[src/rtl/race_scoreboard.sv]
// race_scoreboard: records each player's position and the order they finish in, and
// drives a 4-digit display showing each player's position, or their rank once finished.
//   SCAN_DIV      clocks per display digit (2..65535)
//   clk, rst      clock, synchronous active-low reset
//   in_player     player id presented this cycle
//   in_position   position of in_player
//   in_status     status of in_player; finished = bit3 set and not 4'b1000
//   finish_count  players ranked so far (0..4)
//   finish_order  2-bit player ids; slot k holds the player that finished in place k+1
//   all_done      all four players are ranked
//   new_finish    one-cycle pulse when a rank is assigned
//   finish_player id of the most recently ranked player
//   an, seg, dp   multiplexed active-low 7-segment display; dp lit for a ranked player
module race_scoreboard #(
    parameter int SCAN_DIV = 1000
) (
    input  logic       clk,
    input  logic       rst,
    input  logic [1:0] in_player,
    input  logic [2:0] in_position,
    input  logic [3:0] in_status,
    output logic [2:0] finish_count,
    output logic [7:0] finish_order,
    output logic       all_done,
    output logic       new_finish,
    output logic [1:0] finish_player,
    output logic [3:0] an,
    output logic [6:0] seg,
    output logic       dp
);
    logic [2:0]  r_pos    [4];
    logic [2:0]  r_rank   [4];
    logic [3:0]  r_ranked;
    logic [2:0]  r_count;
    logic [7:0]  r_order;
    logic        r_new;
    logic [1:0]  r_fplayer;
    logic [15:0] r_scan;
    logic [1:0]  r_digit;
    logic [3:0]  r_an;
    logic [6:0]  r_seg;
    logic        r_dp;
    logic        w_fin;
    logic        w_rank;
    logic        w_wrap;
    logic [2:0]  w_val;
    logic [6:0]  w_seg;

    // 4'b1000 is a non-finishing code even though bit3 is set
    assign w_fin  = in_status[3] && (in_status != 4'b1000);
    assign w_rank = w_fin && !r_ranked[in_player] && (r_count != 3'd4);
    assign w_wrap = r_scan == 16'(SCAN_DIV - 1);
    assign w_val  = r_ranked[r_digit] ? r_rank[r_digit] : r_pos[r_digit];

    always_comb begin
        case (w_val)
            3'd0:    w_seg = 7'b1000000;
            3'd1:    w_seg = 7'b1111001;
            3'd2:    w_seg = 7'b0100100;
            3'd3:    w_seg = 7'b0110000;
            3'd4:    w_seg = 7'b0011001;
            3'd5:    w_seg = 7'b0010010;
            3'd6:    w_seg = 7'b0000010;
            default: w_seg = 7'b1111000;
        endcase
    end

    always_ff @(posedge clk) begin
        if (!rst) begin
            r_pos     <= '{default: '0};
            r_rank    <= '{default: '0};
            r_ranked  <= '0;
            r_count   <= '0;
            r_order   <= '0;
            r_new     <= 1'b0;
            r_fplayer <= '0;
        end else begin
            r_pos[in_player] <= in_position;
            r_new            <= w_rank;
            if (w_rank) begin
                r_ranked[in_player]                <= 1'b1;
                r_rank[in_player]                  <= r_count + 3'd1;
                r_order[{r_count[1:0], 1'b0} +: 2] <= in_player;
                r_count                            <= r_count + 3'd1;
                r_fplayer                          <= in_player;
            end
        end
    end

    // Display registers sample the table as it stood before this edge's update
    always_ff @(posedge clk) begin
        if (!rst) begin
            r_scan  <= '0;
            r_digit <= '0;
            r_an    <= 4'b1111;
            r_seg   <= 7'b1111111;
            r_dp    <= 1'b1;
        end else begin
            r_scan  <= w_wrap ? 16'd0 : r_scan + 16'd1;
            r_digit <= w_wrap ? r_digit + 2'd1 : r_digit;
            r_an    <= ~(4'b0001 << r_digit);
            r_seg   <= w_seg;
            r_dp    <= ~r_ranked[r_digit];
        end
    end

    assign finish_count  = r_count;
    assign finish_order  = r_order;
    assign all_done      = r_count == 3'd4;
    assign new_finish    = r_new;
    assign finish_player = r_fplayer;
    assign an            = r_an;
    assign seg           = r_seg;
    assign dp            = r_dp;
endmodule
[config.mk]
export PLATFORM = ihp-sg13g2
export DESIGN_NAME = race_scoreboard
export DESIGN_NICKNAME = d
export VERILOG_FILES = /design/src/rtl/race_scoreboard.sv
export SDC_FILE = /design/constraint.sdc
export NUM_CORES = 1
export LEC_CHECK = 0
export BUFFER_PORTS_ARGS = -buffer_cell sg13g2_buf_4
export CAP_MARGIN = 20
export CORE_MARGIN = 24
export CORE_UTILIZATION = 36
export DETAILED_ROUTE_END_ITERATION = 10
export PLACE_DENSITY = 0.62
export SYNTH_ARGS = -nofsm -noshare
export SYNTH_HDL_FRONTEND = slang
export SYNTH_SLANG_ARGS = --single-unit
[constraint.sdc]
create_clock -name clk -period 1.7 [get_ports clk]
set_input_delay 0.51 -clock clk [delete_from_list [all_inputs] [get_ports clk]]
set_output_delay 0.51 -clock clk [all_outputs]
set_load 0.02 [all_outputs]
==> results of run 1 <==
logic make-up after synthesis:
| family | after synthesis |
|---|---|
| AOI/OAI and AO/OA | 31 |
| other | 1 |
| muxes | 20 |
| buffers and inverters | 28 |
| xor gates and xnor gates | 24 |
| and+or+nand+nor | 143 |
| DFF | 72 |
path summary, 6_finish.rpt:
check / endpoint / slack, ns
max: all_done / 0.24
min: finish_order[2] / 0.30
max reg2reg: r_scan[9] / 0.30
min reg2reg: finish_order[2] / 0.30
critical path, delay by kind of cell (launching register included):
kind,cells,cell delay (ns)
DFF,1,0.24
buffers and inverters,1,0.10
and+or+nand+nor,2,0.27
registers in the layout, indices dropped and copies added (netlist names):
signal         flops
an                 4
r_pos             12
seg                7
r_ranked           4
new_finish         1
finish_order       8
r_scan            16
r_rank            12
finish_player      2
r_digit            2
dp                 1
finish_count       3
power by group:
group | switching (uW) | internal, uW
clock | 467 | 723
combinational | 140 | 113
sequential | 28.9 | 2350
metal layers:
metal / wire [um] / vias up
Metal1: - / 1365
Metal2: 5201 / 1099
Metal3: 4640 / 43
Metal4: 255 / 0
Metal5: 0 / -
through the flow:
| step | setup slack (ns) | instances | instance area [um2] | total power (uW) |
|---|---|---|---|---|
| 3_3_place_gp | 0.02068 | 443 | 7303 | 2655 |
| 2_1_floorplan | 0.08934 | 390 | 6664 | 2559 |
| 5_1_grt | 0.1670 | 468 | 7738 | 3961 |
| 6_report | 0.2412 | 468 | 7738 | 3826 |
| 4_1_cts | 0.2114 | 468 | 7738 | 3860 |
| 3_5_place_dp | 0.01942 | 443 | 7303 | 2659 |
area by class of cell:
type / count / share of cell area (%)
Tie cell: 72 / 6.753
Clock inverter: 8 / 0.5627
Multi-Input combinational cell: 218 / 31.07
Timing Repair Buffer: 69 / 10.13
Clock buffer: 17 / 5.064
Inverter: 12 / 0.8441
Sequential cell: 72 / 45.58
cells in the final DEF, fill, tap and decap left out:
cell,synthesis,layout
nand3_1,16,16
nor4_1,2,2
buf_8,1,16
buf_1,11,27
mux2_1,13,13
xor2_1,12,12
and2_1,10,10
or4_1,2,2
a221oi_1,2,2
inv_1,12,20
a21oi_1,18,18
tiehi,1,72
xnor2_1,12,12
a21o_1,3,3
mux4_1,7,7
buf_4,1,39
nor3_2,6,6
nor2_1,38,38
o21ai_1,8,8
nand2b_1,5,5
nor2b_1,14,14
dfrbpq_1,72,72
nor3_1,9,9
or2_1,3,3
nand2_1,29,29
buf_2,3,4
nand4_1,9,9
==> results.cfg, run 1 <==
[timing]
worst_pin_slew_ns = 0.3587
finalSetupTns_ns = 0
holdWs_ns = 0.3036
clock_skew_ns = 0.005583
min_period_ns = 1.459
drv_fanout = 1
finalMaxSlewViolations = 0
rsz0062_at_grt = no
final.period_utilization_pct = 85.81
hold_viol_final = 0
setup_viol = 0
fmax_ghz = 0.6855
maxSlewHeadroom_pct = 85.70

[power_and_ir_drop]
power_density_mw_per_mm2 = 494.4
p_leak_uw = 0.5717
irDropWorstVdd_v = 0.003173

[outcome]
violations = max-fanout violations
status = finished, violations left

[cts]
postCtsSetupBuffers = 0
clock-root-buffer = buf_4
cts.clk_slew.worst_paths_ns = 0.03
cts-buffers-inserted = 17
htreeDepth = 4
cts_tree = done
post_cts_resized = 0
insertion_delay_ns = 0.34
hold_buffers = 0
clock_path_buffers = 2
cts.sinks = 72

[floorplanning]
start_util_pct = 37.76
taps = 0
die_width_um = 178.7
ios = 38
die_y_um = 178.7
die_area_mm2 = 0.03193
row_count = 33
core_area_mm2 = 0.01629

[routing]
vias_per_cell = 5.357
drc = 0
final_antenna_net_count = 0
drt_iter0_drc = 136
dr_total_vias = 2507
routed_wl_um = 10100
first_pass_iters = 4
wl_per_cell_um = 21.57

[global_route]
antenna_found_initial = 0
top_usage_layer = Metal2
grt_start_max_net_pins = 17
grt_overflow = 0
grt_use_metal3_pct = 7.557
grt_pass1_wl_um = 16140
grtUsageTotal_pct = 4.587
metal2_usage_pct = 11.17
metal4_usage_pct = 0.01423
grt_pass1_vias = 2627

[logic_synthesis]
synthesis.area_mm2 = 0.006149
synthTopCellsByArea = dfrbpq_1 (57%), nor2_1 (4.5%), mux4_1 (4.3%), mux2_1 (3.8%), nand2_1 (3.4%)
synth.most_common_cell = dfrbpq_1
ys_seq_area_share_pct = 57.36
synthSimpleGateAreaFrac_pct = 20.33
synth.distinct_cells = 27
synth-seq-cells = 72
ys_warn_count = 1
synth_comb_area_leader = simple AND/OR/NAND/NOR gates
yosysTopAreaCellShare_pct = 57.36
synth-compound-area-share_pct = 4.928
synthXorXnorAreaFrac_pct = 5.665
synth_common_cells = dfrbpq_1 (72), nor2_1 (38), nand2_1 (29)
yosys_most_used_dff = dfrbpq_1
synth_area_per_cell_um2 = 19.28
synthCells = 319
synth.area.mux_share_pct = 8.174
yosysTopAreaCell = dfrbpq_1

[worst_setup_path]
cp-end-kind = output port
critPathLaunch = finish_count[1]
cp.required_ns = 1.19
rr_worst_depth = 6
criticalPathCategory = reg -> out
crit_chain = nor2_1 -> and2_1 -> buf_4
arrival_ns = 0.95
crit_path_top_delay_cell = dfrbpq_1
cp-start-kind = flip-flop
critPathMaxFanout = 8
r2r_start = r_scan[0]
max_stage_delay_ns = 0.24

[placement]
dp_hpwl_um = 7806
numPortBuffers = 37
gp_congestion = 0.4940

[finish]
fin_util_pct = 47.52
nets = 473
seqCellArea_mm2 = 0.003527
antenna_cells = 0
final_layout_size_suffix_gt1_share_pct = 13.89
syn2layout_area_growth_pct = 25.85
nFillCells = 961
multi_input_area_mm2 = 0.002404

[hold_path]
min_delay_path_depth = 2
hp-start = finish_order[2]
hold_class = reg -> reg

[flow_run]
max_cap_viol_count = 0
Power figures use the tool's default switching activity.
==> inputs of run 2 (changes only) <==
--- a/config.mk
+++ b/config.mk
@@ -7,10 +7,12 @@
 export LEC_CHECK = 0
 export BUFFER_PORTS_ARGS = -buffer_cell sg13g2_buf_4
 export CAP_MARGIN = 20
+export CELL_PAD_IN_SITES_DETAIL_PLACEMENT = 2
+export CELL_PAD_IN_SITES_GLOBAL_PLACEMENT = 2
 export CORE_MARGIN = 24
 export CORE_UTILIZATION = 36
 export DETAILED_ROUTE_END_ITERATION = 10
-export PLACE_DENSITY = 0.62
+export PLACE_DENSITY = 0.81
 export SYNTH_ARGS = -nofsm -noshare
 export SYNTH_HDL_FRONTEND = slang
 export SYNTH_SLANG_ARGS = --single-unit
==> run 2 against run 1 <==
The flow still finishes with violations (max-fanout violations). Sequential power about the same. Combinational power increased by 4%. First-iteration DRC count decreased by 43%. Register-to-register slack got worse by 0.04 ns. Global-route usage increased by 0.82 points. Sequential cell count unchanged. Critical path type unchanged. Largest cell class unchanged. Largest power group unchanged. Highest routed layer unchanged.
==> results.cfg, run 2 (synthesis gave the netlist of run 1 again) <==
[outcome]
status = finished, violations left
violations = max-fanout violations

[global_route]
antenna_found_initial = 0
grt_pass1_wl_um = 19380
grtUsageTotal_pct = 5.409
grt_pass1_vias = 2885
grt_start_max_net_pins = 17
grt_overflow = 0

[worst_setup_path]
r2r_start = finish_count[1]
cp.required_ns = 1.19
rr_worst_depth = 6
max_stage_delay_ns = 0.26
r2r_slack_ns = 0.26
r2r_end = finish_order[2]
arrival_ns = 0.98
crit_chain = nor2_1 -> and2_1 -> buf_4
criticalPathCategory = reg -> out
critPathMaxFanout = 8
crit_path_top_delay_cell = dfrbpq_1
cp-end-kind = output port
cp-start-kind = flip-flop

[finish]
nets = 475
final_layout_size_suffix_gt1_share_pct = 13.40
top_register = r_scan
syn2layout_area_growth_pct = 25.94
largest_register_ffs = 16
antenna_cells = 0
nFillCells = 1042
layout_common_cells = dfrbpq_1 (72), tiehi (72), nor2_1 (38), buf_4 (38), buf_1 (31)
reg_top3 = r_scan (16), r_pos (12), r_rank (12)

[routing]
routed-wl-metal4_um = 98
wl_metal2_um = 6830
drc = 0
wl_per_cell_um = 25.22
drt_iter0_drc = 78
final_antenna_net_count = 0
dr_total_vias = 2482
vias_per_cell = 5.281
first_pass_iters = 4
routed_wl_um = 11850
wl_metal3_um = 4923

[cts]
hold_buffers = 0
clock_path_buffers = 2
cts.clk_slew.worst_paths_ns = 0.03
cts.sinks = 72
insertion_delay_ns = 0.33
cts_tree = done
postCtsSetupBuffers = 0
cts-buffers-inserted = 17
htreeDepth = 4
clock-root-buffer = buf_4
post_cts_resized = 0

[timing]
worst_pin_slew_ns = 0.3781
rsz0062_at_grt = no
hold_viol_final = 0
finalMaxSlewViolations = 0
clock_skew_ns = 0.008371
fmax_ghz = 0.6690
min_period_ns = 1.495
setup_viol = 0
final.period_utilization_pct = 87.93
maxSlewHeadroom_pct = 84.92
drv_fanout = 1
fin_ws_ns = 0.2052
finalSetupTns_ns = 0

[hold_path]
min_delay_path_depth = 1
holdPathEnd = r_scan[0]
hold_class = reg -> reg
hp-start = r_scan[0]

[floorplanning]
row_count = 33
die_width_um = 178.7
taps = 0
die_area_mm2 = 0.03193
ios = 38
die_y_um = 178.7
core_area_mm2 = 0.01629
start_util_pct = 37.76

[placement]
pre_cts_ws_ns = -0.04908
dp_hpwl_um = 9465
gp_congestion = 0.4997
numPortBuffers = 37

[flow_run]
max_cap_viol_count = 0

[power_and_ir_drop]
irDropWorstVdd_v = 0.004627
p_leak_uw = 0.5597
power_density_mw_per_mm2 = 495.8
[run 2: changes by cell type in the layout (fill, tap and decap cells not counted)]
cell	before	now
buf_1	27	31
buf_2	4	3
buf_4	39	38
[run 2: metal layers]
layer / track usage [%] / part of all wire (%) / vias to the layer above
Metal1: - / - / 1367
Metal2: 14.04 / 58 / 1098
Metal3: 8.251 / 42 / 17
Metal4: 0 / 0.83 / 0
Metal5: 0 / 0 / -
[run 2: through the flow]
stage	utilization, %	hold slack [ns]	instances	cell area [um2]	total power (uW)
after CTS	47.55	0.3103	470	7744	3871
after global routing	47.55	0.3230	470	7744	3979
after detailed placement	44.88	0.2992	445	7308	2669
final	47.55	0.3035	470	7744	3840
after floorplan	-	0.2752	390	6664	2559
after global placement	44.88	0.2880	445	7308	2657
[run 2: where the power goes]
part / switching, uW / total [uW] / internal (uW)
registers: 29.0 / 2380 / 2350
clock network: 471 / 1190 / 722
logic: 151 / 264 / 113
total: 650 / 3840 / 3190
[run 2: worst max path at each step]
stage                     from              end  slack [ns]  depth (start not counted)
6_report       finish_count[1]         all_done        0.21                          3
5_1_grt        finish_count[1]         all_done        0.12                          3
4_1_cts        finish_count[1]         all_done        0.18                          3
3_5_place_dp      in_player[0]        r_rank[2]       -0.05                          9
3_3_place_gp      in_player[0]  finish_order[5]        0.02                          8
2_1_floorplan     in_player[0]        r_rank[0]        0.09                          7
[run 2: worst max-delay path, delay by kind of cell (launching register included)]
family / cells / cell delay, ns
AND/OR/NAND/NOR: 2 / 0.29
flip-flops: 1 / 0.26
buffers and inverters: 1 / 0.10
[run 2: layout make-up]
cell class	count	area (um2)	share of cell area, %
sequential	72	3527	45.55
multi-input combinational	218	2404	31.05
timing repair buffer	71	789.3	10.19
tie	72	522.5	6.748
clock buffer	17	391.9	5.061
inverter	12	65.32	0.8435
clock inverter	8	43.55	0.5623
==> inputs of run 3 (changes only) <==
==> constraint.sdc (replaced) <==
create_clock -name clk -period 1.7 [get_ports clk]
set_input_delay 0.17 -clock clk [delete_from_list [all_inputs] [get_ports clk]]
set_output_delay 0.17 -clock clk [all_outputs]
set_load 0.02 [all_outputs]
==> run 3 against run 2 <==
The run still ends with max-fanout violations unresolved. Combinational power hardly changed. Register-to-register slack worse by 0.08 ns. Count of clock-buffer cells in the layout stayed put. Hold slack worse by 0.28 ns. Non-clock buffer count is 7 lower. Highest routed layer unchanged. Final cell count is 1.5% lower. Total power is 0.16% lower. Global-route usage hardly changed. Clock skew is 0.0048 ns lower. Sequential cell count stayed put. Cell area is 0.56% lower. Sequential share of layout area is 0.26 points higher.
==> results.cfg, run 3 (synthesis gave the netlist of run 1 again) <==
[routing]
wl_per_cell_um = 25.62
vias_per_cell = 5.369
first_pass_iters = 4
final_antenna_net_count = 0
drc = 0
dr_total_vias = 2486
routed_wl_um = 11860
drt_iter0_drc = 124

[finish]
nets = 468
syn2layout_area_growth_pct = 25.23
final_layout_size_suffix_gt1_share_pct = 13.39
seqCellArea_mm2 = 0.003527
reg_top3 = r_scan (16), r_pos (12), r_rank (12)
multi_input_area_mm2 = 0.002404
top_register = r_scan
nFillCells = 1033
antenna_cells = 0
largest_register_ffs = 16
layout_common_cells = dfrbpq_1 (72), tiehi (72), nor2_1 (38), buf_4 (38), nand2_1 (29)

[cts]
clock-root-buffer = buf_4
cts_tree = done
postCtsSetupBuffers = 0
htreeDepth = 4
post_cts_resized = 0
cts-buffers-inserted = 17
cts.clk_slew.worst_paths_ns = 0.03
hold_buffers = 1
clock_path_buffers = 2
insertion_delay_ns = 0.33
cts.sinks = 72

[global_route]
grt_overflow = 0
grt_start_max_net_pins = 17
grt_pass1_vias = 2814
grt_pass1_wl_um = 18980
antenna_found_initial = 0
grtUsageTotal_pct = 5.378

[placement]
dp_hpwl_um = 9029
gp_congestion = 0.4983
numPortBuffers = 37

[power_and_ir_drop]
p_leak_uw = 0.5655
p_total_uw = 3833
power_density_mw_per_mm2 = 497.8
irDropWorstVdd_v = 0.006174

[floorplanning]
die_area_mm2 = 0.03193
start_util_pct = 37.76
taps = 0
core_area_mm2 = 0.01629
row_count = 33
ios = 38
die_width_um = 178.7
die_y_um = 178.7

[worst_setup_path]
criticalPathCategory = reg -> reg
cp-start-kind = flip-flop
cp.required_ns = 1.90
cp-end-kind = flip-flop
arrival_ns = 1.72
critPathMaxFanout = 7

[hold_path]
hold_class = in -> reg

[timing]
clock_skew_ns = 0.003528
finalSetupTns_ns = 0
final.period_utilization_pct = 89.26
worst_pin_slew_ns = 0.4237
setup_viol = 0
min_period_ns = 1.517
finalMaxSlewViolations = 0
drv_fanout = 1
fmax_ghz = 0.6590
maxSlewHeadroom_pct = 83.10
rsz0062_at_grt = no
hold_viol_final = 0

[outcome]
violations = max-fanout violations
status = finished, violations left

[flow_run]
max_cap_viol_count = 0
[run 3: cell types whose count changed in the layout (fill, tap and decap cells not counted), sizes merged]
| cell | change |
|---|---|
| buf | -8 |
| dlygate4sd3 | +1 |
[run 3: per-layer routing]
| metal | vias to the layer above | routed length [um] | global-route usage [%] | part of all wire, % |
|---|---|---|---|---|
| Metal1 | 1358 | - | - | - |
| Metal5 | - | 0 | 0 | 0 |
| Metal3 | 23 | 5019 | 8.273 | 42 |
| Metal2 | 1105 | 6696 | 13.87 | 56 |
| Metal4 | 0 | 148 | 0 | 1.2 |
[run 3: final timing paths]
kind,slack [ns],from,endpoint,depth (start not counted)
max,0.18,finish_count[0],r_rank[9],6
min,0.03,in_position[1],r_pos[7],3
max reg2reg,0.18,finish_count[0],r_rank[9],6
min reg2reg,0.30,r_pos[8],r_pos[8],2
[run 3: through the flow]
stage	util [%]	std cells	setup WS, ns	hold WS [ns]	cell area [um2]
final	47.28	463	0.1825	0.02509	7700
after global routing	47.28	463	0.01044	0.003315	7700
after CTS	47.28	463	0.1743	0.01663	7700
after detailed placement	44.51	437	0.08175	0.2986	7249
after global placement	44.51	437	0.1359	0.2932	7249
after floorplan	-	390	0.4244	0.2752	6664
[run 3: area by class of cell]
type                    count  share of cell area (%)
clock buffers              17                   5.090
clock inverters             8                  0.5655
inverters                  12                  0.8483
multi-input cells         218                   31.22
flip-flops and latches     72                   45.81
tie cells                  72                   6.786
repair buffers             64                   9.684
[run 3: power by group]
group / switching (uW) / internal (uW)
Combinational: 150 / 112
Sequential: 27.8 / 2350
Clock: 467 / 722
Total: 645 / 3190
[run 3: worst max-delay path, cell delays in order, from the launching register on]
cell      delay, ns
dfrbpq_1       0.27
nor2_1         0.12
a221oi_1       0.31
buf_2          0.20
nand3_1        0.24
nor2b_1        0.14
nor3_1         0.10
